The PDK used here is IHP SG13G2 with a modified .lib file: the timing, capacitance and power values were changed, while the .lef, .gds and wire RC files are unchanged. All results below are for the modified .lib, and differ from what the original PDK gives.

<file path="config.mk">
export PLATFORM = ihp-sg13g2
export DESIGN_NAME = i2c_reg_sequencer_flat
export DESIGN_NICKNAME = d
export VERILOG_FILES = /design/src/rtl/i2c_reg_sequencer_if.sv /design/src/rtl/i2c_reg_sequencer.sv /design/src/flat_wrapper.sv
export SDC_FILE = /design/constraint.sdc
export NUM_CORES = 1
export LEC_CHECK = 0
export ABC_CLOCK_PERIOD_IN_PS = 2700
export BUFFER_PORTS_ARGS = -buffer_cell sg13g2_buf_1
export CAP_MARGIN = 0
export CELL_PAD_IN_SITES_DETAIL_PLACEMENT = 0
export CELL_PAD_IN_SITES_GLOBAL_PLACEMENT = 2
export CORE_MARGIN = 20
export CORE_UTILIZATION = 40
export DETAILED_ROUTE_END_ITERATION = 16
export LIB_FILES = /design/modified/sg13g2_stdcell_typ_1p20V_25C.lib
export PLACE_DENSITY = 0.92
export SYNTH_ARGS = -nofsm -noshare
export SYNTH_HDL_FRONTEND = slang
export SYNTH_SLANG_ARGS = --single-unit
export TNS_END_PERCENT = 5
</file>
<file path="constraint.sdc">
create_clock -name clk -period 2.7 [get_ports clk]
set_input_delay 0.27 -clock clk [delete_from_list [all_inputs] [get_ports clk]]
set_output_delay 0.27 -clock clk [all_outputs]
set_load 0.05 [all_outputs]
</file>
<file path="src/rtl/i2c_reg_sequencer_if.sv">
// i2c_reg_sequencer_if
//   Groups the request/response handshake of the register sequencer and the
//   per-byte command bus it drives into the underlying i2c_master.
//
//   Request side : req_valid/req_ready, req_rw, req_dev_addr, req_reg_addr,
//                  req_wdata -> rsp_valid, rsp_rdata, rsp_nack, rsp_timeout, busy
//   Command side : i2c_en, i2c_trig, i2c_start, i2c_stop, i2c_ack, tx_data
//                  <- tx_ready, tx_done, i2c_nack, rx_data, rx_done
//
//   modport master : the sequencer itself (drives commands and responses)
//   modport slave  : its environment (requester plus the i2c_master core)
interface i2c_reg_sequencer_if;
  logic       req_valid;
  logic       req_ready;
  logic       req_rw;
  logic [6:0] req_dev_addr;
  logic [7:0] req_reg_addr;
  logic [7:0] req_wdata;
  logic       rsp_valid;
  logic [7:0] rsp_rdata;
  logic       rsp_nack;
  logic       rsp_timeout;
  logic       busy;
  logic       i2c_en;
  logic       i2c_trig;
  logic       i2c_start;
  logic       i2c_stop;
  logic       i2c_ack;
  logic [7:0] tx_data;
  logic       tx_ready;
  logic       tx_done;
  logic       i2c_nack;
  logic [7:0] rx_data;
  logic       rx_done;

  modport master (
    input  req_valid, req_rw, req_dev_addr, req_reg_addr, req_wdata,
    input  tx_ready, tx_done, i2c_nack, rx_data, rx_done,
    output req_ready, rsp_valid, rsp_rdata, rsp_nack, rsp_timeout, busy,
    output i2c_en, i2c_trig, i2c_start, i2c_stop, i2c_ack, tx_data
  );

  modport slave (
    output req_valid, req_rw, req_dev_addr, req_reg_addr, req_wdata,
    output tx_ready, tx_done, i2c_nack, rx_data, rx_done,
    input  req_ready, rsp_valid, rsp_rdata, rsp_nack, rsp_timeout, busy,
    input  i2c_en, i2c_trig, i2c_start, i2c_stop, i2c_ack, tx_data
  );
endinterface

</file>
<file path="src/rtl/i2c_reg_sequencer.sv">
// i2c_reg_sequencer
//   Turns one register-level request (single-byte write or read at a
//   device/register address) into the START/address/data/STOP command list
//   for i2c_master, collects ACK status and read data, and returns a
//   one-cycle response. A per-command watchdog aborts a hung bus.
//
//   Parameters : TIMEOUT_CYCLES - max cycles a single master command may take
//   Ports      : clk   - system clock
//                reset - synchronous, active-high
//                bus   - i2c_reg_sequencer_if.master (request/response and
//                        master command bus)
module i2c_reg_sequencer #(
  parameter int TIMEOUT_CYCLES = 100000
) (
  input logic                 clk,
  input logic                 reset,
  i2c_reg_sequencer_if.master bus
);

  localparam int WdW = (TIMEOUT_CYCLES > 2) ? $clog2(TIMEOUT_CYCLES) : 1;
  localparam logic [WdW-1:0] WdLast = WdW'(TIMEOUT_CYCLES - 1);

  // Command codes as {stop,start}
  localparam logic [1:0] CmdWrite = 2'b00;
  localparam logic [1:0] CmdStart = 2'b01;
  localparam logic [1:0] CmdStop  = 2'b10;
  localparam logic [1:0] CmdRead  = 2'b11;

  typedef enum logic [2:0] {
    IDLE, SETUP, TRIG, WAIT_XFER, WAIT_READY, RESP, RECOVER
  } state_t;

  typedef struct packed {
    logic [1:0] code;
    logic [7:0] data;
    logic       ack;
  } cmd_t;

  state_t         state_q,   state_d;
  logic [2:0]     step_q,    step_d;
  logic           rw_q,      rw_d;
  logic [6:0]     devAddr_q, devAddr_d;
  logic [7:0]     regAddr_q, regAddr_d;
  logic [7:0]     wdata_q,   wdata_d;
  logic           nack_q,    nack_d;
  logic [7:0]     rdata_q,   rdata_d;
  logic           timeout_q, timeout_d;
  logic [WdW-1:0] wdog_q,    wdog_d;
  logic           recCnt_q,  recCnt_d;
  logic           afterTrig_q;
  logic           enable_q;
  cmd_t           cmd_q,     cmd_d;
  logic [2:0]     lastStep;
  logic [2:0]     nextStep;

  // Step list. Write: START, {dev,0}, reg, wdata, STOP.
  // Read: START, {dev,0}, reg, START, {dev,1}, READ(nack), STOP.
  function automatic cmd_t decodeStep(input logic rw, input logic [6:0] dev,
                                      input logic [7:0] regAddr,
                                      input logic [7:0] wdata,
                                      input logic [2:0] step);
    cmd_t c;
    c.code = CmdStop;
    c.data = 8'h00;
    c.ack  = 1'b0;
    case (step)
      3'd0: c.code = CmdStart;
      3'd1: begin c.code = CmdWrite; c.data = {dev, 1'b0}; end
      3'd2: begin c.code = CmdWrite; c.data = regAddr; end
      3'd3: begin
        if (rw) c.code = CmdStart;
        else begin c.code = CmdWrite; c.data = wdata; end
      end
      3'd4: if (rw) begin c.code = CmdWrite; c.data = {dev, 1'b1}; end
      3'd5: begin c.code = CmdRead; c.ack = 1'b1; end
      default: ;
    endcase
    return c;
  endfunction

  assign lastStep = rw_q ? 3'd6 : 3'd4;
  // After a NACK the remaining bytes are skipped but the bus is still released
  assign nextStep = nack_q ? lastStep : step_q + 3'd1;

  // Next-state logic. The command registers are only reloaded on SETUP
  // entry, so the master never sees them change while it is busy.
  always_comb begin
    state_d   = state_q;
    step_d    = step_q;
    rw_d      = rw_q;
    devAddr_d = devAddr_q;
    regAddr_d = regAddr_q;
    wdata_d   = wdata_q;
    nack_d    = nack_q;
    rdata_d   = rdata_q;
    timeout_d = timeout_q;
    wdog_d    = wdog_q;
    recCnt_d  = 1'b0;
    cmd_d     = cmd_q;
    case (state_q)
      IDLE: begin
        if (enable_q && bus.req_valid) begin
          rw_d      = bus.req_rw;
          devAddr_d = bus.req_dev_addr;
          regAddr_d = bus.req_reg_addr;
          wdata_d   = bus.req_wdata;
          nack_d    = 1'b0;
          rdata_d   = 8'h00;
          timeout_d = 1'b0;
          step_d    = 3'd0;
          wdog_d    = '0;
          cmd_d     = decodeStep(bus.req_rw, bus.req_dev_addr,
                                 bus.req_reg_addr, bus.req_wdata, 3'd0);
          state_d   = SETUP;
        end
      end
      SETUP: begin
        if (wdog_q == WdLast) state_d = RECOVER;
        else begin
          wdog_d = wdog_q + WdW'(1);
          if (bus.tx_ready) state_d = TRIG;
        end
      end
      TRIG: begin
        // WRITE and READ have equal code bits; START/STOP do not
        if (cmd_q.code[1] == cmd_q.code[0]) state_d = WAIT_XFER;
        else                                state_d = WAIT_READY;
      end
      WAIT_XFER: begin
        if (wdog_q == WdLast) state_d = RECOVER;
        else begin
          wdog_d = wdog_q + WdW'(1);
          if (cmd_q.code == CmdWrite && bus.tx_done) begin
            nack_d  = nack_q | bus.i2c_nack;
            state_d = WAIT_READY;
          end else if (cmd_q.code == CmdRead && bus.rx_done) begin
            rdata_d = bus.rx_data;
            state_d = WAIT_READY;
          end
        end
      end
      WAIT_READY: begin
        if (wdog_q == WdLast) state_d = RECOVER;
        else begin
          wdog_d = wdog_q + WdW'(1);
          // tx_ready may still be stale in the cycle right after the strobe
          if (bus.tx_ready && !afterTrig_q) begin
            if (step_q == lastStep) state_d = RESP;
            else begin
              step_d  = nextStep;
              cmd_d   = decodeStep(rw_q, devAddr_q, regAddr_q, wdata_q, nextStep);
              wdog_d  = '0;
              state_d = SETUP;
            end
          end
        end
      end
      RESP: state_d = IDLE;
      RECOVER: begin
        recCnt_d = 1'b1;
        if (recCnt_q) begin
          timeout_d = 1'b1;
          rdata_d   = 8'h00;
          state_d   = RESP;
        end
      end
      default: state_d = IDLE;
    endcase
  end

  // State and datapath registers; enable_q holds outputs at their reset
  // values for the whole reset period and one cycle beyond
  always_ff @(posedge clk) begin
    if (reset) begin
      state_q     <= IDLE;
      step_q      <= 3'd0;
      rw_q        <= 1'b0;
      devAddr_q   <= 7'h00;
      regAddr_q   <= 8'h00;
      wdata_q     <= 8'h00;
      nack_q      <= 1'b0;
      rdata_q     <= 8'h00;
      timeout_q   <= 1'b0;
      wdog_q      <= '0;
      recCnt_q    <= 1'b0;
      afterTrig_q <= 1'b0;
      enable_q    <= 1'b0;
      cmd_q       <= '0;
    end else begin
      state_q     <= state_d;
      step_q      <= step_d;
      rw_q        <= rw_d;
      devAddr_q   <= devAddr_d;
      regAddr_q   <= regAddr_d;
      wdata_q     <= wdata_d;
      nack_q      <= nack_d;
      rdata_q     <= rdata_d;
      timeout_q   <= timeout_d;
      wdog_q      <= wdog_d;
      recCnt_q    <= recCnt_d;
      afterTrig_q <= (state_q == TRIG);
      enable_q    <= 1'b1;
      cmd_q       <= cmd_d;
    end
  end

  assign bus.req_ready   = enable_q && (state_q == IDLE);
  assign bus.busy        = (state_q != IDLE);
  assign bus.i2c_en      = enable_q && (state_q != RECOVER);
  assign bus.i2c_trig    = (state_q == TRIG);
  assign bus.i2c_stop    = cmd_q.code[1];
  assign bus.i2c_start   = cmd_q.code[0];
  assign bus.tx_data     = cmd_q.data;
  assign bus.i2c_ack     = cmd_q.ack;
  assign bus.rsp_valid   = (state_q == RESP);
  assign bus.rsp_nack    = (state_q == RESP) && nack_q;
  assign bus.rsp_timeout = (state_q == RESP) && timeout_q;
  // Read data is only reported on a clean completion
  assign bus.rsp_rdata   = ((state_q == RESP) && !nack_q && !timeout_q) ? rdata_q : 8'h00;

endmodule

</file>
<file path="src/flat_wrapper.sv">
// flat-port wrapper written by rule: the top's interface ports become plain ports
module i2c_reg_sequencer_flat 
#(
  parameter int TIMEOUT_CYCLES = 100000
)
  (clk, reset, bus_req_valid, bus_req_rw, bus_req_dev_addr, bus_req_reg_addr, bus_req_wdata, bus_tx_ready, bus_tx_done, bus_i2c_nack, bus_rx_data, bus_rx_done, bus_req_ready, bus_rsp_valid, bus_rsp_rdata, bus_rsp_nack, bus_rsp_timeout, bus_busy, bus_i2c_en, bus_i2c_trig, bus_i2c_start, bus_i2c_stop, bus_i2c_ack, bus_tx_data);
  i2c_reg_sequencer_if bus_i ();
  input logic clk;
  input logic reset;
  input wire logic [$bits(bus_i.req_valid)-1:0] bus_req_valid;
  input wire logic [$bits(bus_i.req_rw)-1:0] bus_req_rw;
  input wire logic [$bits(bus_i.req_dev_addr)-1:0] bus_req_dev_addr;
  input wire logic [$bits(bus_i.req_reg_addr)-1:0] bus_req_reg_addr;
  input wire logic [$bits(bus_i.req_wdata)-1:0] bus_req_wdata;
  input wire logic [$bits(bus_i.tx_ready)-1:0] bus_tx_ready;
  input wire logic [$bits(bus_i.tx_done)-1:0] bus_tx_done;
  input wire logic [$bits(bus_i.i2c_nack)-1:0] bus_i2c_nack;
  input wire logic [$bits(bus_i.rx_data)-1:0] bus_rx_data;
  input wire logic [$bits(bus_i.rx_done)-1:0] bus_rx_done;
  output wire logic [$bits(bus_i.req_ready)-1:0] bus_req_ready;
  output wire logic [$bits(bus_i.rsp_valid)-1:0] bus_rsp_valid;
  output wire logic [$bits(bus_i.rsp_rdata)-1:0] bus_rsp_rdata;
  output wire logic [$bits(bus_i.rsp_nack)-1:0] bus_rsp_nack;
  output wire logic [$bits(bus_i.rsp_timeout)-1:0] bus_rsp_timeout;
  output wire logic [$bits(bus_i.busy)-1:0] bus_busy;
  output wire logic [$bits(bus_i.i2c_en)-1:0] bus_i2c_en;
  output wire logic [$bits(bus_i.i2c_trig)-1:0] bus_i2c_trig;
  output wire logic [$bits(bus_i.i2c_start)-1:0] bus_i2c_start;
  output wire logic [$bits(bus_i.i2c_stop)-1:0] bus_i2c_stop;
  output wire logic [$bits(bus_i.i2c_ack)-1:0] bus_i2c_ack;
  output wire logic [$bits(bus_i.tx_data)-1:0] bus_tx_data;
  assign bus_i.req_valid = bus_req_valid;
  assign bus_i.req_rw = bus_req_rw;
  assign bus_i.req_dev_addr = bus_req_dev_addr;
  assign bus_i.req_reg_addr = bus_req_reg_addr;
  assign bus_i.req_wdata = bus_req_wdata;
  assign bus_i.tx_ready = bus_tx_ready;
  assign bus_i.tx_done = bus_tx_done;
  assign bus_i.i2c_nack = bus_i2c_nack;
  assign bus_i.rx_data = bus_rx_data;
  assign bus_i.rx_done = bus_rx_done;
  assign bus_req_ready = bus_i.req_ready;
  assign bus_rsp_valid = bus_i.rsp_valid;
  assign bus_rsp_rdata = bus_i.rsp_rdata;
  assign bus_rsp_nack = bus_i.rsp_nack;
  assign bus_rsp_timeout = bus_i.rsp_timeout;
  assign bus_busy = bus_i.busy;
  assign bus_i2c_en = bus_i.i2c_en;
  assign bus_i2c_trig = bus_i.i2c_trig;
  assign bus_i2c_start = bus_i.i2c_start;
  assign bus_i2c_stop = bus_i.i2c_stop;
  assign bus_i2c_ack = bus_i.i2c_ack;
  assign bus_tx_data = bus_i.tx_data;
  i2c_reg_sequencer #(.TIMEOUT_CYCLES(TIMEOUT_CYCLES)) u_core (.clk(clk), .reset(reset), .bus(bus_i));
endmodule
</file>
<file path="ihp-sg13g2_excerpts/config.mk">
# Excerpt of ihp-sg13g2/config.mk
# The design's config.mk overrides what is set with ?=.
export DONT_USE_CELLS += \
sg13g2_lgcp_1 \
sg13g2_sighold \
sg13g2_slgcp_1 \
sg13g2_dfrbp_2
export IO_PLACER_V ?= Metal2
export IO_PLACER_H ?= Metal3
export CORE_MARGIN ?= 17.5
export PLACE_DENSITY ?= 0.65
export MIN_ROUTING_LAYER    ?= Metal2
export MAX_ROUTING_LAYER    ?= Metal5
</file>
<file path="ihp-sg13g2_excerpts/tech.lef">
# Excerpt of ihp-sg13g2/lef/sg13g2_tech.lef
LAYER Metal2
  TYPE ROUTING ;
  DIRECTION VERTICAL ;
  PITCH 0.48 ;
  WIDTH 0.20 ;
END Metal2
LAYER Metal3
  TYPE ROUTING ;
  DIRECTION HORIZONTAL ;
  PITCH 0.42 ;
  WIDTH 0.20 ;
END Metal3
LAYER Metal4
  TYPE ROUTING ;
  DIRECTION VERTICAL ;
  PITCH 0.48 ;
  WIDTH 0.20 ;
END Metal4
LAYER Metal5
  TYPE ROUTING ;
  DIRECTION HORIZONTAL ;
  PITCH 0.42 ;
  WIDTH 0.20 ;
END Metal5
# Excerpt of ihp-sg13g2/lef/sg13g2_stdcell.lef
SITE CoreSite
  CLASS CORE ;
  SIZE 0.48 BY 3.78 ;
END CoreSite
</file>
<file path="ihp-sg13g2_excerpts/setRC.tcl">
# Excerpt of ihp-sg13g2/setRC.tcl
# Resistance in kohm and capacitance in pF, per um of wire. Final timing uses extracted values instead.
set_layer_rc -layer Metal2 -resistance 2.53519E-03 -capacitance 1.69121E-04
set_layer_rc -layer Metal3 -resistance 1.54329E-03 -capacitance 1.82832E-04
set_layer_rc -layer Metal4 -resistance 6.31424E-04 -capacitance 1.66454E-04
set_layer_rc -layer Metal5 -resistance 6.84051E-04 -capacitance 8.57431E-05
set_wire_rc -signal -resistance 2.07259E-03 -capacitance 1.73072E-04
set_wire_rc -clock -resistance 2.48603E-03 -capacitance 1.44812E-04
</file>
<file path="ihp-sg13g2_excerpts/modified/cells.lib">
/* modified .lib (not the original values) */
/* An excerpt, not the whole library; the values are the modified ones that the flow read. Cells:
   for some kinds of gate, the type with the most total area after synthesis of the first run. It
   also covers part of the worst setup path after synthesis of the first run. Some of that path's
   arcs have their delay table, with only the index points near the path's slews and loads. Where
   several tables fit an arc's edges, the slowest sets its delay; tables that set no delay on this
   path are left out. The other tables are samples, cut to their first index points. Everything else
   is left out. */
/* /design/modified/sg13g2_stdcell_typ_1p20V_25C.lib (modified) */
library (sg13g2_stdcell_typ_1p20V_25C) {
  delay_model : table_lookup;
  capacitive_load_unit (1,pf);
  leakage_power_unit : "1pW";
  time_unit : "1ns";
  voltage_unit : "1V";
  nom_voltage : 1.2;
  power_lut_template (POWER_7x7ds1) {
    variable_1 : input_transition_time;
    variable_2 : total_output_net_capacitance;
  }
  lu_table_template (TIMING_DELAY_7x7ds1) {
    variable_1 : input_net_transition;
    variable_2 : total_output_net_capacitance;
  }
  power_lut_template (passive_POWER_7x1ds1) {
    variable_1 : input_transition_time;
  }
  cell (sg13g2_a21oi_1) {
    area : 9.072;
    cell_leakage_power : 127.069;
    pin (Y) {
      direction : "output";
      function : "!((A1*A2)+B1)";
      timing () {
        related_pin : "A1";
        timing_sense : negative_unate;
        timing_type : combinational;
        cell_rise (TIMING_DELAY_7x7ds1) {
          index_1 ("0.0186, 0.0966, 0.174");
          index_2 ("0.001, 0.0234");
          values ( \
            "0.0572304, 0.218018", \
            "0.0886303, 0.257618", \
            "0.105819, 0.290911" \
          );
        }
      }
      internal_power () {
        related_pin : "B1";
        rise_power (POWER_7x7ds1) {
          index_1 ("0.0186, 0.0966, 0.174");
          index_2 ("0.001, 0.0234, 0.039");
          values ( \
            "0.00167563, 0.00200996, 0.00197912", \
            "0.00163122, 0.00182401, 0.00185989", \
            "0.00174628, 0.00176681, 0.00181127" \
          );
        }
      }
    }
    pin (A1) {
      direction : "input";
      capacitance : 0.00277281;
    }
    pin (A2) {
      direction : "input";
      capacitance : 0.00280553;
    }
    pin (B1) {
      direction : "input";
      capacitance : 0.00264803;
    }
  }
  cell (sg13g2_and2_1) {
    area : 9.072;
    cell_leakage_power : 104.584;
    pin (X) {
      direction : "output";
      function : "(A*B)";
      timing () {
        related_pin : "A";
        timing_sense : positive_unate;
        timing_type : combinational;
        cell_rise (TIMING_DELAY_7x7ds1) {
          index_1 ("0.0186, 0.0966, 0.174");
          index_2 ("0.001, 0.0234");
          values ( \
            "0.051712, 0.105364", \
            "0.07682, 0.131231", \
            "0.0932966, 0.148352" \
          );
        }
      }
    }
    pin (A) {
      direction : "input";
      capacitance : 0.00183064;
    }
    pin (B) {
      direction : "input";
      capacitance : 0.00182601;
    }
  }
  cell (sg13g2_buf_1) {
    area : 7.2576;
    cell_leakage_power : 112.523;
    pin (X) {
      direction : "output";
      function : "A";
    }
    pin (A) {
      direction : "input";
      capacitance : 0.00226339;
    }
  }
  cell (sg13g2_buf_8) {
    area : 23.5872;
    pin (X) {
      direction : "output";
      function : "A";
      timing () {
        related_pin : "A";
        timing_sense : positive_unate;
        timing_type : combinational;
        cell_rise (TIMING_DELAY_7x7ds1) {
          index_1 ("0.0186, 0.0966");
          index_2 ("0.001, 0.1872, 0.312");
          values ( \
            "0.079336, 0.18277, 0.245061", \
            "0.133023, 0.238127, 0.300206" \
          );
        }
      }
    }
    pin (A) {
      direction : "input";
      capacitance : 0.00856578;
    }
  }
  cell (sg13g2_dfrbpq_1) {
    area : 48.9888;
    cell_leakage_power : 311.415;
    pin (Q) {
      direction : "output";
      function : "IQ";
      timing () {
        related_pin : "CLK";
        timing_sense : non_unate;
        timing_type : rising_edge;
        cell_rise (TIMING_DELAY_7x7ds1) {
          index_1 ("0.0186, 0.0966, 0.174");
          index_2 ("0.001, 0.0234");
          values ( \
            "0.229779, 0.325687", \
            "0.285008, 0.381762", \
            "0.322741, 0.419318" \
          );
        }
      }
    }
    pin (CLK) {
      direction : "input";
      capacitance : 0.00196647;
      internal_power () {
        rise_power (passive_POWER_7x1ds1) {
          index_1 ("0.0186, 0.0966");
          values ( \
            "0.00618621, 0.00596988" \
          );
        }
      }
    }
    pin (D) {
      direction : "input";
      capacitance : 0.00100793;
    }
    pin (RESET_B) {
      direction : "input";
      capacitance : 0.00361153;
    }
    ff (IQ,IQN) {
      clear : "RESET_B'";
      clocked_on : "CLK";
      next_state : "D";
    }
  }
  cell (sg13g2_inv_1) {
    area : 5.4432;
    cell_leakage_power : 64.2633;
    pin (Y) {
      direction : "output";
      function : "!(A)";
      timing () {
        related_pin : "A";
        timing_sense : negative_unate;
        timing_type : combinational;
        cell_rise (TIMING_DELAY_7x7ds1) {
          index_1 ("0.0186, 0.0966, 0.174");
          index_2 ("0.001, 0.0234");
          values ( \
            "0.020976, 0.0865948", \
            "0.0406301, 0.129927", \
            "0.0504485, 0.164251" \
          );
        }
      }
    }
    pin (A) {
      direction : "input";
      capacitance : 0.00240866;
    }
  }
  cell (sg13g2_mux2_1) {
    area : 18.144;
    cell_leakage_power : 162.584;
    pin (X) {
      direction : "output";
      function : "(!S*A0)+(S*A1)";
      timing () {
        related_pin : "A0";
        timing_sense : positive_unate;
        timing_type : combinational;
        cell_rise (TIMING_DELAY_7x7ds1) {
          index_1 ("0.0186, 0.0966, 0.174");
          index_2 ("0.001, 0.0234, 0.039");
          values ( \
            "0.0909821, 0.172309, 0.223429", \
            "0.13188, 0.213591, 0.264821", \
            "0.159711, 0.24245, 0.293845" \
          );
        }
      }
    }
    pin (A0) {
      direction : "input";
      capacitance : 0.00219663;
    }
    pin (A1) {
      direction : "input";
      capacitance : 0.00227884;
    }
    pin (S) {
      direction : "input";
      capacitance : 0.00398974;
    }
  }
  cell (sg13g2_nand2_1) {
    area : 7.2576;
    cell_leakage_power : 60.9342;
    pin (Y) {
      direction : "output";
      function : "!(A*B)";
      internal_power () {
        related_pin : "B";
        rise_power (POWER_7x7ds1) {
          index_1 ("0.0186, 0.0966");
          index_2 ("0.001, 0.0234, 0.039");
          values ( \
            "0.00126598, 0.00136173, 0.00134571", \
            "0.00116697, 0.00127338, 0.00127676" \
          );
        }
      }
    }
    pin (A) {
      direction : "input";
      capacitance : 0.00242418;
    }
    pin (B) {
      direction : "input";
      capacitance : 0.00250162;
    }
  }
  cell (sg13g2_nand3_1) {
    area : 9.072;
    pin (Y) {
      direction : "output";
      function : "!(A*B*C)";
      timing () {
        related_pin : "C";
        timing_sense : negative_unate;
        timing_type : combinational;
        cell_fall (TIMING_DELAY_7x7ds1) {
          index_1 ("0.0186, 0.0966, 0.174");
          index_2 ("0.001, 0.0234");
          values ( \
            "0.0765825, 0.257967", \
            "0.111076, 0.299842", \
            "0.133851, 0.335245" \
          );
        }
      }
    }
    pin (A) {
      direction : "input";
      capacitance : 0.00241901;
    }
    pin (B) {
      direction : "input";
      capacitance : 0.00252797;
    }
    pin (C) {
      direction : "input";
      capacitance : 0.0025025;
    }
  }
  cell (sg13g2_nor2_1) {
    area : 7.2576;
    cell_leakage_power : 69.6557;
    pin (Y) {
      direction : "output";
      function : "!(A+B)";
    }
    pin (A) {
      direction : "input";
      capacitance : 0.00209807;
    }
    pin (B) {
      direction : "input";
      capacitance : 0.00201415;
    }
  }
  cell (sg13g2_nor4_2) {
    area : 21.7728;
    pin (Y) {
      direction : "output";
      function : "!(A+B+C+D)";
      timing () {
        related_pin : "A";
        timing_sense : negative_unate;
        timing_type : combinational;
        cell_rise (TIMING_DELAY_7x7ds1) {
          index_1 ("0.0966, 0.174, 0.3294");
          index_2 ("0.001, 0.0468");
          values ( \
            "0.13256, 0.399756", \
            "0.148715, 0.418704", \
            "0.170659, 0.451995" \
          );
        }
      }
    }
    pin (A) {
      direction : "input";
      capacitance : 0.00397363;
    }
    pin (B) {
      direction : "input";
      capacitance : 0.00394484;
    }
    pin (C) {
      direction : "input";
      capacitance : 0.00391372;
    }
    pin (D) {
      direction : "input";
      capacitance : 0.00381844;
    }
  }
  cell (sg13g2_o21ai_1) {
    area : 9.072;
    cell_leakage_power : 117.775;
    pin (Y) {
      direction : "output";
      function : "!((A1+A2)*B1)";
      timing () {
        related_pin : "B1";
        timing_sense : negative_unate;
        timing_type : combinational;
        when : "(!A1 * A2)";
        cell_rise (TIMING_DELAY_7x7ds1) {
          index_1 ("0.0186, 0.0966");
          index_2 ("0.001, 0.0234, 0.039");
          values ( \
            "0.0385306, 0.152679, 0.229542", \
            "0.0734882, 0.216466, 0.295001" \
          );
        }
      }
    }
    pin (A1) {
      direction : "input";
      capacitance : 0.00293325;
    }
    pin (A2) {
      direction : "input";
      capacitance : 0.00290632;
    }
    pin (B1) {
      direction : "input";
      capacitance : 0.00279238;
    }
  }
  cell (sg13g2_or2_1) {
    area : 9.072;
    cell_leakage_power : 104.554;
    pin (X) {
      direction : "output";
      function : "(A+B)";
      timing () {
        related_pin : "A";
        timing_sense : positive_unate;
        timing_type : combinational;
        cell_rise (TIMING_DELAY_7x7ds1) {
          index_1 ("0.0186, 0.0966, 0.174");
          index_2 ("0.001, 0.0234");
          values ( \
            "0.072713, 0.15782", \
            "0.120654, 0.206436", \
            "0.151571, 0.238475" \
          );
        }
      }
    }
    pin (A) {
      direction : "input";
      capacitance : 0.00185156;
    }
    pin (B) {
      direction : "input";
      capacitance : 0.00172284;
    }
  }
  cell (sg13g2_tiehi) {
    area : 7.2576;
    cell_leakage_power : 41.8076;
    pin (L_HI) {
      direction : "output";
      function : "1";
    }
  }
  cell (sg13g2_xor2_1) {
    area : 14.5152;
    cell_leakage_power : 242.11;
    pin (X) {
      direction : "output";
      function : "(A^B)";
      timing () {
        related_pin : "A";
        timing_sense : non_unate;
        timing_type : combinational;
        cell_rise (TIMING_DELAY_7x7ds1) {
          index_1 ("0.0186, 0.0966, 0.174");
          index_2 ("0.001, 0.0234");
          values ( \
            "0.0640116, 0.207827", \
            "0.0952002, 0.243906", \
            "0.114287, 0.274277" \
          );
        }
      }
    }
    pin (A) {
      direction : "input";
      capacitance : 0.00591763;
    }
    pin (B) {
      direction : "input";
      capacitance : 0.00528968;
    }
  }
}
</file>
The following results are with the modified .lib, not the original.
[The excerpt's cells in the synthesized netlist of the first run]
Cells by type
  dfrbpq_1: count 71, total area 3478.2 µm²
  nand2_1: count 72, total area 522.5 µm²
  a21oi_1: count 45, total area 408.2 µm²
  nor2_1: count 33, total area 239.5 µm²
  and2_1: count 26, total area 235.9 µm²
  nand3_1: count 26, total area 235.9 µm²
  xor2_1: count 14, total area 203.2 µm²
  o21ai_1: count 15, total area 136.1 µm²
  buf_1: count 16, total area 116.1 µm²
  buf_8: count 4, total area 94.3 µm²
  inv_1: count 12, total area 65.3 µm²
  nor4_2: count 3, total area 65.3 µm²
  mux2_1: count 2, total area 36.3 µm²
  or2_1: count 3, total area 27.2 µm²
  tiehi: count 1, total area 7.3 µm²
  types not in the excerpt (18): count 95, total area 1075.4 µm²
  total: count 438, total area 6946.8 µm²

[Worst setup path after synthesis of the first run, arc by arc]
OpenSTA, ideal clock, no wires.
Launch
  path kind: reg2reg
  launch clock arrival: 0.0000 ns
Arc by arc
  dfrbpq_1: pins CLK to Q, edges rise to rise, slew at the input 0.0000 ns, fanout 3, load 0.0111 pF, cell delay 0.2596 ns
  nand4_1: pins C to Y, edges rise to fall, slew at the input 0.0820 ns, fanout 3, load 0.0084 pF, cell delay 0.2149 ns
  nor4_2: pins A to Y, edges fall to rise, slew at the input 0.1805 ns, fanout 5, load 0.0143 pF, cell delay 0.2281 ns
  nand3_1: pins A to Y, edges rise to fall, slew at the input 0.1795 ns, fanout 1, load 0.0024 pF, cell delay 0.1299 ns
  nand3_1: pins C to Y, edges fall to rise, slew at the input 0.0973 ns, fanout 1, load 0.0027 pF, cell delay 0.0907 ns
  buf_2: pins A to X, edges rise to rise, slew at the input 0.0621 ns, fanout 5, load 0.0191 pF, cell delay 0.1490 ns
  buf_8: pins A to X, edges rise to rise, slew at the input 0.0732 ns, fanout 10, load 0.0291 pF, cell delay 0.1327 ns
  nand3_1: pins C to Y, edges rise to fall, slew at the input 0.0430 ns, fanout 1, load 0.0027 pF, cell delay 0.1014 ns
  o21ai_1: pins B1 to Y, edges fall to rise, slew at the input 0.0700 ns, fanout 1, load 0.0010 pF, cell delay 0.0616 ns
At the end point
  arrival time: 1.3679 ns
  required time: 2.5000 ns
  slack: 1.1322 ns

The following results are with the modified .lib, not the original.
==> results.rst, run 1 <==
.. list-table::
   :header-rows: 1

   * - Metric
     - Value
   * - Overall die width
     - 171.8 µm
   * - Combined global-route utilization of all metal layers
     - ~6.5%
   * - Static leakage
     - 405.4 nW
   * - Die H
     - approximately 170 µm
   * - Area delta synth->final
     - 24.45%
   * - Stage delay of the slowest cell on the critical path
     - 0.34 ns
   * - Buffer levels on the longest clock path
     - 2
   * - Cell area after layout
     - 8646 µm²
   * - Clk pin slew, worst setup/hold paths
     - 0.05 ns
   * - Violated checks
     - max-fanout violations
   * - Tap cells
     - 0
   * - First-pass DRT Iterations
     - 4
   * - Setup-failing EPs final
     - 0
   * - Post-Route Setup TNS
     - 0 ns
   * - Fraction of final layout cells with drive strength greater than 1
     - under 10%
   * - Clock Latency Late Sink
     - 0.50 ns
   * - Metal3 wire len
     - 5.905 mm
   * - Warnings from Yosys
     - 1
   * - Total power consumption of the routed design
     - 2.069 mW
   * - Number of global-route vias before repair
     - 3441
   * - Average wire length per cell after detail routing
     - 21.57 µm
   * - Final hold violation count
     - 0
   * - Core Rows
     - 34
   * - Clock root cell
     - buf_4
   * - First-pass GRT wire length
     - 21.66 mm
   * - Final number of max-transition violations
     - 0
   * - Pwr/cell area
     - 239.4 nW/µm²
   * - Commonest non-fill, non-tap cells in the layout
     - buf_1, nand2_1, dfrbpq_1, tiehi, a21oi_1
   * - Final worst-path cycle share
     - 87.39%
   * - Gp weighted congestion
     - 0.4863
   * - Worst reg-to-reg setup slack
     - 0.55 ns
   * - Maximum level of the CTS H-tree
     - 4
   * - Worst-case hold path end point
     - u_core.rdata_q[1]
   * - F_max
     - 423.8 MHz
   * - Critical setup path kind
     - reg -> out
   * - Area after detailed placement
     - a little under 8000 µm²
   * - Kind of capture point of the worst setup path
     - output port
   * - Result of the run
     - finished, violations left
   * - Full die area
     - around 30000 µm²
   * - Post-detailed-routing wire length
     - approximately 13 mm
   * - Required time worst endpoint
     - 2.43 ns
   * - Per-instance average area after synthesis
     - 15.86 µm²
   * - Startpoint kind of the worst setup timing path
     - register
   * - Path category of the worst min-delay check
     - in -> reg
   * - Crit Reg-Reg Startpoint
     - u_core.state_q[2]
   * - Inserted Clock Buffers
     - 17
   * - Slew Limit Headroom
     - 83.97%
   * - Slew @ Worst Pin
     - 0.4020 ns
   * - Critical register-to-register path endpoint
     - u_core.rdata_q[7]
   * - Clock tree skew after final layout
     - 0.006006 ns
   * - Post-route insts no fill
     - roughly 620
   * - Worst hold margin
     - 0.01995 ns
   * - Number of max-fanout violations in the final report
     - 1
   * - Starting density of the core
     - 41.10%
   * - Hold_sp
     - bus_rx_data[1]
   * - Max capacitance violation total
     - 0
   * - Clock tree from TritonCTS
     - done
   * - Worst IR Drop VDD
     - 2.536 mV
   * - Post-route ant nets
     - 0
   * - Final HPWL from detailed placement
     - about 11 mm
   * - Hold path depth
     - 3
   * - Total of flip-flops plus latches after synthesis
     - ~70
   * - # fillers
     - 1023
   * - Total core area
     - 16900 µm²
   * - Antenna cell count
     - 0
   * - Final net count
     - between 600 and 700
   * - Post-synthesis sequential area ratio
     - 50.07%
   * - Number of placed cells counting well taps
     - 573
   * - Clock Sink Count
     - 71
   * - Critical-path top delay cell
     - dfrbpq_1
   * - Cell count after synthesis
     - 438
   * - Cell depth of the worst flop-to-flop path
     - 7
   * - Predominant post-synthesis flop cell
     - dfrbpq_1
   * - Amount of wire on Metal4 after detailed routing
     - 102 µm
   * - Maximum number of pins on one net before global-route repair
     - 17
   * - Antenna violations before repair
     - 0
   * - Number of resized instances in the post-cts repair step
     - 0
   * - Cell breakdown of the critical path
     - buf_1, nor2b_1, and2_1, inv_1, nor3_1, and2_1, buf_1
   * - Worst-path maximum fanout
     - 8
   * - Unique masters post-synth
     - 33
   * - Sum of routed wire segments on Metal2
     - ~7.4 mm
   * - Cell area after synthesis
     - approximately 6900 µm²
   * - Remaining global-route overflow
     - 0
   * - Leading cell type in the layout, fill and taps excluded
     - buf_1
   * - DRC violations left
     - 0
   * - Count of input and output buffers
     - between 60 and 70
   * - RSZ-0062 raised after global routing
     - no
   * - Min cycle time layout
     - 2.359 ns
   * - I/O pin count
     - 65
   * - Starting DRC count in detailed routing
     - 136
   * - Vias after detailed routing
     - 3273
   * - Crit path arrival time
     - 2.09 ns
   * - Vias per std cell
     - approximately 5.3
==> cell families (layout without fill, tap and decap cells) <==
logic type      after synthesis  after routing  synth area share [%]
simple gates                210            210                 26.28
compound gates               96             96                 14.10
flops                        71             71                 50.07
buf+inv                      41            154                 5.380
xor+xnor                     17             17                 3.552
mux                           2              2                0.5224
other cells                   1             71                0.1045
==> power breakdown <==
group          total, mW  internal [mW]  switching (mW)
Sequential         0.877          0.849          0.0281
Clock              0.747          0.481           0.265
Combinational      0.445          0.135           0.310
==> worst max-delay path, delay by kind of cell (launching register included) <==
family	cells	cell delay, ns
buffers and inverters	3	0.56
DFF	1	0.34
and+or+nand+nor	4	0.70
==> through the flow <==
step	utilization (%)	setup WS, ns
global route	51.15	0.1177
detailed placement	46.32	0.5745
CTS	50.96	0.3156
floorplan	-	1.132
global placement	46.32	0.5801
finish	51.15	0.3406
==> final cells by class <==
cell class	count	area (µm²)	share of cell area [%]
clock buffers	26	457.2	5.289
flip-flops and latches	71	3478	40.23
multi-input cells	325	3088	35.72
inverters	12	65.32	0.7555
tie cells	71	515.3	5.960
repair buffers	116	1041	12.05
==> registers in the layout, summed over array words and instances, names as in the netlist <==
register / cells
u_core.rw_q: 1
u_core.wdata_q: 8
u_core.timeout_q: 1
u_core.afterTrig_q: 1
u_core.regAddr_q: 8
u_core.bus.i2c_ack: 1
u_core.state_q: 3
u_core.bus.tx_data: 8
u_core.devAddr_q: 7
u_core.step_q: 3
u_core.bus.i2c_stop: 1
u_core.rdata_q: 8
u_core.bus.i2c_start: 1
u_core.wdog_q: 17
u_core.recCnt_q: 1
u_core.nack_q: 1
u_core.enable_q: 1
==> synthesized netlist by cell type (12+ instances only) <==
cell | n | area [µm²]
nand2_1 | 72 | 522.5
dfrbpq_1 | 71 | 3478
a21oi_1 | 45 | 408.2
nor2_1 | 33 | 239.5
and2_1 | 26 | 235.9
nand3_1 | 26 | 235.9
a21o_1 | 20 | 254.0
buf_1 | 16 | 116.1
o21ai_1 | 15 | 136.1
a22oi_1 | 14 | 151.9
xor2_1 | 14 | 203.2
inv_1 | 12 | 65.32
==> repair_timing <==
action,in CTS,in global routing
endpoints found under the setup margin,0,0
hold endpoints to repair,20,2
setup buffers,0,0
hold buffers,20,2
==> worst max-delay path by stage <==
| stage | startpoint | to | slack, ns |
|---|---|---|---|
| after floorplan | u_core.wdog_q[2] | u_core.rdata_q[3] | 1.13 |
| after global placement | u_core.state_q[2] | u_core.rdata_q[2] | 0.58 |
| after detailed placement | u_core.state_q[2] | u_core.rdata_q[7] | 0.57 |
| after CTS | u_core.state_q[2] | bus_rsp_rdata[0] | 0.32 |
| after global routing | u_core.state_q[2] | bus_rsp_rdata[0] | 0.12 |
| final | u_core.state_q[2] | bus_rsp_rdata[0] | 0.34 |
==> metal layers <==
layer / GRT usage, % / part of all wire (%)
Metal5: 0 / 0
Metal4: 0 / 0.76
Metal2: 16.59 / 55
Metal3: 10.22 / 44
Note: power is estimated with default switching activity, not from simulation.
==> run 2: changes to the inputs <==
ABC_CLOCK_PERIOD_IN_PS = 1890   (was 2700)
CORE_UTILIZATION = 34   (was 40)
PLACE_DENSITY = 0.83   (was 0.92)
clock period = 1.89 ns   (was 2.7 ns; I/O delays follow)
The following results are with the modified .lib, not the original.
==> results.rst, run 2 (synthesis results as in run 1) <==
.. list-table::
   :header-rows: 1

   * - Metric
     - Value
   * - Result of the run
     - finished, violations left
   * - Violated checks
     - max-fanout violations
   * - Slew @ Worst Pin
     - 0.3566 ns (-0.04534 ns)
   * - Buffer and inverter count on the worst path
     - 2 (-1)
   * - Min cycle time layout
     - ~1.8 ns
   * - Clock tree skew after final layout
     - 0.007127 ns (+0.001121 ns)
   * - Post-route ant nets
     - 0 (unchanged)
   * - Post-placement setup slack
     - -0.04014 ns (-0.6147 ns)
   * - Static leakage
     - 526.1 nW (+30%)
   * - Area delta synth->final
     - 36.67%
   * - Clock Latency Late Sink
     - 0.44 ns (-0.06 ns)
   * - Path category of the worst min-delay check
     - in -> reg
   * - F_max
     - 548.3 MHz
   * - Die H
     - 182.9 µm (+6.5%)
   * - Clock tree from TritonCTS
     - done
   * - Count of input and output buffers
     - 64 (unchanged)
   * - Required time worst endpoint
     - 2.15 ns (-0.28 ns)
   * - Full die area
     - 33470 µm² (+13%)
   * - Buffer levels on the longest clock path
     - 2 (unchanged)
   * - Vias per std cell
     - 5.340 (+1.3%)
   * - Starting density of the core
     - 34.84% (-6.3 points)
   * - Number of flip-flops in the largest register
     - 17 (unchanged)
   * - Commonest non-fill, non-tap cells in the layout
     - buf_1, nand2_1, tiehi, dfrbpq_1, a21oi_1
   * - Overall die width
     - 182.9 µm (+6.5%)
   * - Critical setup path kind
     - reg -> reg
   * - Total core area
     - 19940 µm² (+18%)
   * - Pwr/cell area
     - 404.1 nW/µm² (+69%)
   * - Tap cells
     - 0 (unchanged)
   * - Critical path's top delay family
     - simple AND/OR/NAND/NOR gates
   * - Post-Route Setup TNS
     - 0 ns (unchanged)
   * - Inserted Clock Buffers
     - 17 (unchanged)
   * - Antenna cell count
     - 0 (unchanged)
   * - Maximum number of pins on one net before global-route repair
     - 17 (unchanged)
   * - Max capacitance violation total
     - 0 (unchanged)
   * - Starting DRC count in detailed routing
     - 197 (+45%)
   * - Cell breakdown of the critical path
     - nand4_1, buf_1, nand3b_1, nor4_2, buf_2, nand3_1, xor2_1, nor2_1
   * - Final number of max-transition violations
     - 0 (unchanged)
   * - Core Rows
     - 37 (+8.8%)
   * - Leading cell type in the layout, fill and taps excluded
     - buf_1
   * - Startpoint kind of the worst setup timing path
     - register
   * - Final worst-path cycle share
     - 96.51%
   * - Average wire length per cell after detail routing
     - 22.34 µm (+3.5%)
   * - I/O pin count
     - 65 (unchanged)
   * - Post-layout worst setup margin
     - 0.06602 ns (-0.2746 ns)
   * - Vias after detailed routing
     - 3471 (+6.0%)
   * - Crit path arrival time
     - 2.09 ns (about the same)
   * - First-pass DRT Iterations
     - 4 (unchanged)
   * - Top reg by flops
     - u_core.wdog_q
   * - Final HPWL from detailed placement
     - 11.22 mm (+6.0%)
   * - First-pass GRT wire length
     - 23.10 mm (+6.6%)
   * - Antenna violations before repair
     - 0 (unchanged)
   * - # fillers
     - 1212 (+18%)
   * - Combined global-route utilization of all metal layers
     - 6.041% (-0.48 points)
   * - Worst-path maximum fanout
     - 3 (-5)
   * - Worst hold margin
     - 0.01483 ns (-0.005115 ns)
   * - Slew Limit Headroom
     - 85.78% (+1.8 points)
   * - Kind of capture point of the worst setup path
     - register
   * - Stage delay of the slowest cell on the critical path
     - 0.29 ns (-0.05 ns)
   * - DRC violations left
     - 0 (unchanged)
   * - Gp weighted congestion
     - 0.5020 (+3.2%)
   * - Number of max-fanout violations in the final report
     - 1 (unchanged)
   * - Clock Sink Count
     - 71 (unchanged)
   * - Clock root cell
     - buf_8
   * - Worst IR Drop VDD
     - 8.600 mV (+240%)
   * - Fraction of final layout cells with drive strength greater than 1
     - 8.769% (+5.2 points)
   * - Setup-failing EPs final
     - 0 (unchanged)
   * - RSZ-0062 raised after global routing
     - yes
   * - Remaining global-route overflow
     - 0 (unchanged)
   * - Clk pin slew, worst setup/hold paths
     - 0.04 ns (about the same)
   * - Critical-path top delay cell
     - dfrbpq_2
   * - Post-detailed-routing wire length
     - 14.52 mm (+8.4%)
   * - Number of global-route vias before repair
     - 3732 (+8.5%)
   * - Maximum level of the CTS H-tree
     - 4 (unchanged)
   * - Final net count
     - 682 (+4.4%)
   * - Final hold violation count
     - 0 (unchanged)
-- run 2: per-layer routing --
| metal | wire length (µm) | track usage (%) | vias to the layer above |
|---|---|---|---|
| Metal4 | 214 | 0 | 0 |
| Metal5 | 0 | 0 | - |
| Metal1 | - | - | 1901 |
| Metal3 | 6432 | 9.691 | 32 |
| Metal2 | 7870 | 15.10 | 1538 |
-- run 2: metrics by stage --
stage                     total power, mW  util (%)  std cells  instance area (µm²)
after floorplan                     1.745         -        508                 7455
after global placement              1.914     39.99        589                 7974
after detailed placement            1.928     39.99        589                 7974
after CTS                           3.789     46.88        645                 9348
after global routing                4.041     47.62        650                 9495
final                               3.836     47.62        650                 9495
-- run 2: tightest hold or removal path: stages --
cell     delay, ns
buf_1         0.07
nand2_1       0.06
a21oi_1       0.07
-- run 2: final timing paths --
kind                                        start                 to  slack, ns  depth (start not counted)
worst max-delay path             u_core.wdog_q[3]  u_core.wdog_q[15]       0.07                          8
worst min-delay path             bus_req_wdata[0]  u_core.wdata_q[0]       0.01                          3
worst max register to register   u_core.wdog_q[3]  u_core.wdog_q[15]       0.07                          8
worst min register to register  u_core.rdata_q[7]  u_core.rdata_q[7]       0.43                          2
-- run 2: where the power goes --
group,internal [mW],switching [mW]
Sequential,1.22,0.0517
Clock,1.31,0.489
Combinational,0.295,0.469
-- run 2: area by class of cell --
type,count,area [µm²],area share [%]
Tie cell,71,515.3,5.427
Multi-Input combinational cell,325,3110,32.75
Timing Repair Buffer,145,1499,15.78
Clock buffer,26,814.7,8.580
Inverter,12,65.32,0.6879
Sequential cell,71,3491,36.77
-- run 2: what timing repair did --
action	4_1_cts	5_1_grt
gates resized for setup	20	24
endpoints found under the hold margin	29	0
pin swaps	2	9
endpoints found under the setup margin	28	47
hold buffers	29	0
setup buffers	1	5
==> run 3: changes to the inputs <==
PLACE_DENSITY = not set   (was 0.83)
PLACE_DENSITY_LB_ADDON = 0.08   (was not set)
The following results are with the modified .lib, not the original.
==> results.rst, run 3 (synthesis results as in run 1) <==
.. list-table::
   :header-rows: 1

   * - Metric
     - Value
   * - Result of the run
     - finished, violations left
   * - Violated checks
     - max-fanout violations
   * - Final number of max-transition violations
     - 0 (unchanged)
   * - Share of the core filled with cells in the final layout
     - 47.90% (+0.28 points)
   * - F_max
     - 565.8 MHz (+3.2%)
   * - Worst-path maximum fanout
     - 4 (+1)
   * - Die H
     - 182.9 µm (unchanged)
   * - Number of global-route vias before repair
     - 3611 (-3.2%)
   * - Maximum number of pins on one net before global-route repair
     - 17 (unchanged)
   * - Fraction of final layout cells with drive strength greater than 1
     - 8.092% (-0.68 points)
   * - Total core area
     - 19940 µm² (unchanged)
   * - Final HPWL from detailed placement
     - 11.30 mm (+0.68%)
   * - Post-layout worst setup margin
     - 0.1226 ns (+0.05654 ns)
   * - Tap cells
     - 0 (unchanged)
   * - Design internal power
     - 2.815 mW (-0.39%)
   * - Multi-input combinational cell area
     - 3103 µm² (-0.23%)
   * - Clock root cell
     - buf_8
   * - Required time worst endpoint
     - 2.15 ns (about the same)
   * - First-pass DRT Iterations
     - 4 (unchanged)
   * - Clock tree from TritonCTS
     - done
   * - Post-detailed-routing wire length
     - 14.53 mm (about the same)
   * - Clock Latency Late Sink
     - 0.44 ns (about the same)
   * - Critical register-to-register path endpoint
     - u_core.wdog_q[16]
   * - Crit path arrival time
     - 2.03 ns (-0.06 ns)
   * - Antenna violations before repair
     - 0 (unchanged)
   * - Number of flip-flops in the largest register
     - 17 (unchanged)
   * - Average wire length per cell after detail routing
     - 22.18 µm (-0.67%)
   * - Hold path depth
     - 3 (unchanged)
   * - Final net count
     - 687 (+0.73%)
   * - Worst-case hold path end point
     - u_core.regAddr_q[2]
   * - Commonest non-fill, non-tap cells in the layout
     - buf_1, nand2_1, tiehi, dfrbpq_1, a21oi_1
   * - Number of max-fanout violations in the final report
     - 1 (unchanged)
   * - Full die area
     - 33470 µm² (unchanged)
   * - DRC violations left
     - 0 (unchanged)
   * - Startpoint kind of the worst setup timing path
     - register
   * - Pwr/cell area
     - 399.0 nW/µm² (-1.3%)
   * - Post-placement setup slack
     - 0.02107 ns (+0.06121 ns)
   * - Static leakage
     - 525.2 nW (-0.16%)
   * - # fillers
     - 1211 (-0.083%)
   * - Fraction of power spent switching nets
     - 26.13% (-0.21 points)
   * - Clk pin slew, worst setup/hold paths
     - 0.04 ns (about the same)
   * - Setup-failing EPs final
     - 0 (unchanged)
   * - Antenna cell count
     - 0 (unchanged)
   * - Clock tree skew after final layout
     - 0.005831 ns (-0.001296 ns)
   * - Worst reg-to-reg setup slack
     - 0.12 ns (+0.06 ns)
   * - Kind of capture point of the worst setup path
     - register
   * - Gp weighted congestion
     - 0.5059 (+0.78%)
   * - Max capacitance violation total
     - 0 (unchanged)
   * - Critical setup path kind
     - reg -> reg
   * - Vias per std cell
     - 5.232 (-2.0%)
   * - Count of input and output buffers
     - 64 (unchanged)
   * - Buffer levels on the longest clock path
     - 2 (unchanged)
   * - Starting DRC count in detailed routing
     - 126 (-36%)
   * - Path category of the worst min-delay check
     - in -> reg
   * - Min cycle time layout
     - 1.767 ns (-0.05654 ns)
   * - Vias after detailed routing
     - 3427 (-1.3%)
   * - Overall die width
     - 182.9 µm (unchanged)
   * - Slew @ Worst Pin
     - 0.3978 ns (+0.04120 ns)
   * - Post-route ant nets
     - 0 (unchanged)
   * - Starting density of the core
     - 34.84% (unchanged)
   * - Leading cell type in the layout, fill and taps excluded
     - buf_1
   * - Clock Sink Count
     - 71 (unchanged)
   * - I/O pin count
     - 65 (unchanged)
   * - Worst IR Drop VDD
     - 6.644 mV (-23%)
   * - Net switching component of the power
     - 0.9956 mW (-1.4%)
   * - Cell depth of the worst flop-to-flop path
     - 7 (-1)
   * - Clock group share of total power
     - 46.9% (about the same)
   * - Combined global-route utilization of all metal layers
     - 6.017% (-0.023 points)
   * - Seq. cell area
     - 3484 µm² (-0.21%)
   * - Core Rows
     - 37 (unchanged)
   * - First-pass GRT wire length
     - 22.91 mm (-0.81%)
   * - Worst hold margin
     - 0.0006609 ns (-0.01417 ns)
   * - Logic pwr share
     - 20.0% (about the same)
   * - RSZ-0062 raised after global routing
     - yes
   * - Share of power burned in registers
     - 33.1% (about the same)
   * - Crit Reg-Reg Startpoint
     - u_core.wdog_q[1]
   * - Final worst-path cycle share
     - 93.52% (-3.0 points)
   * - Inserted Clock Buffers
     - 17 (unchanged)
   * - Hold_sp
     - bus_req_reg_addr[2]
   * - Total power consumption of the routed design
     - 3.811 mW (-0.67%)
   * - Slew Limit Headroom
     - 84.13% (-1.6 points)
   * - Remaining global-route overflow
     - 0 (unchanged)
   * - Final hold violation count
     - 0 (unchanged)
   * - Area delta synth->final
     - 37.48%
   * - Maximum level of the CTS H-tree
     - 4 (unchanged)
   * - Top reg by flops
     - u_core.wdog_q
==> run 3: changes by cell type in the layout (fill, tap and decap cells not counted), moves of 2 or more <==
cell      previous run  this run
dfrbpq_1            64        68
dfrbpq_2             7         3
buf_1              101       105
buf_8                8        12
buf_4                7         1
buf_2               10        12
==> run 3: final cells by class <==
type | count | share of cell area [%]
timing repair buffer | 150 | 16.43
sequential | 71 | 36.47
tie | 71 | 5.395
inverter | 12 | 0.6839
multi-input combinational | 325 | 32.48
clock buffer | 26 | 8.530
==> run 3: worst max-delay path: stages (launching register included) <==
cell and delay, ns:
dfrbpq_2 0.29, nand4_1 0.21, buf_1 0.18, nand3b_1 0.19, nor4_2 0.27, nand4_1 0.24
xor2_1 0.15, nor2_1 0.05
==> run 3: metrics by stage <==
step                std cells  cell area (µm²)  setup TNS [ns]
floorplan                 508             7455               0
global placement          596             8025               0
detailed placement        596             8025               0
CTS                       652             9475               0
global route              655             9551         -0.3360
finish                    655             9551               0
==> run 3: routing by layer <==
| metal | vias up | GRT usage (%) | wire (µm) |
|---|---|---|---|
| Metal2 | 1486 | 15.03 | 7807 |
| Metal4 | 0 | 0.1349 | 246 |
| Metal1 | 1913 | - | - |
| Metal5 | - | 0 | 0 |
| Metal3 | 28 | 9.557 | 6477 |
==> run 3: worst max path at each step <==
stage	startpoint	cells past startpoint	end
2_1_floorplan	u_core.wdog_q[2]	8	u_core.rdata_q[3]
3_3_place_gp	u_core.state_q[2]	7	u_core.state_q[1]
3_5_place_dp	u_core.wdog_q[3]	7	u_core.wdog_q[8]
4_1_cts	u_core.state_q[1]	4	bus_i2c_trig
5_1_grt	u_core.state_q[2]	7	u_core.wdog_q[6]
6_report	u_core.wdog_q[1]	7	u_core.wdog_q[16]
==> run 3: power by group through the flow <==
stage / logic [mW] / registers [mW] / clock network, mW
5_1_grt: 0.857 / 1.27 / 1.89
6_report: 0.764 / 1.26 / 1.79
3_3_place_gp: 0.706 / 1.27 / 0
4_1_cts: 0.747 / 1.26 / 1.83
3_5_place_dp: 0.703 / 1.27 / 0
2_1_floorplan: 0.479 / 1.27 / 0
==> run 3: timing repair <==
action / 4_1_cts / 5_1_grt
setup buffers: 1 / 2
hold buffers: 29 / 1
gates resized for setup: 27 / 14
pin swaps: 1 / 12
endpoints found under the setup margin: 8 / 57
hold endpoints to repair: 29 / 1
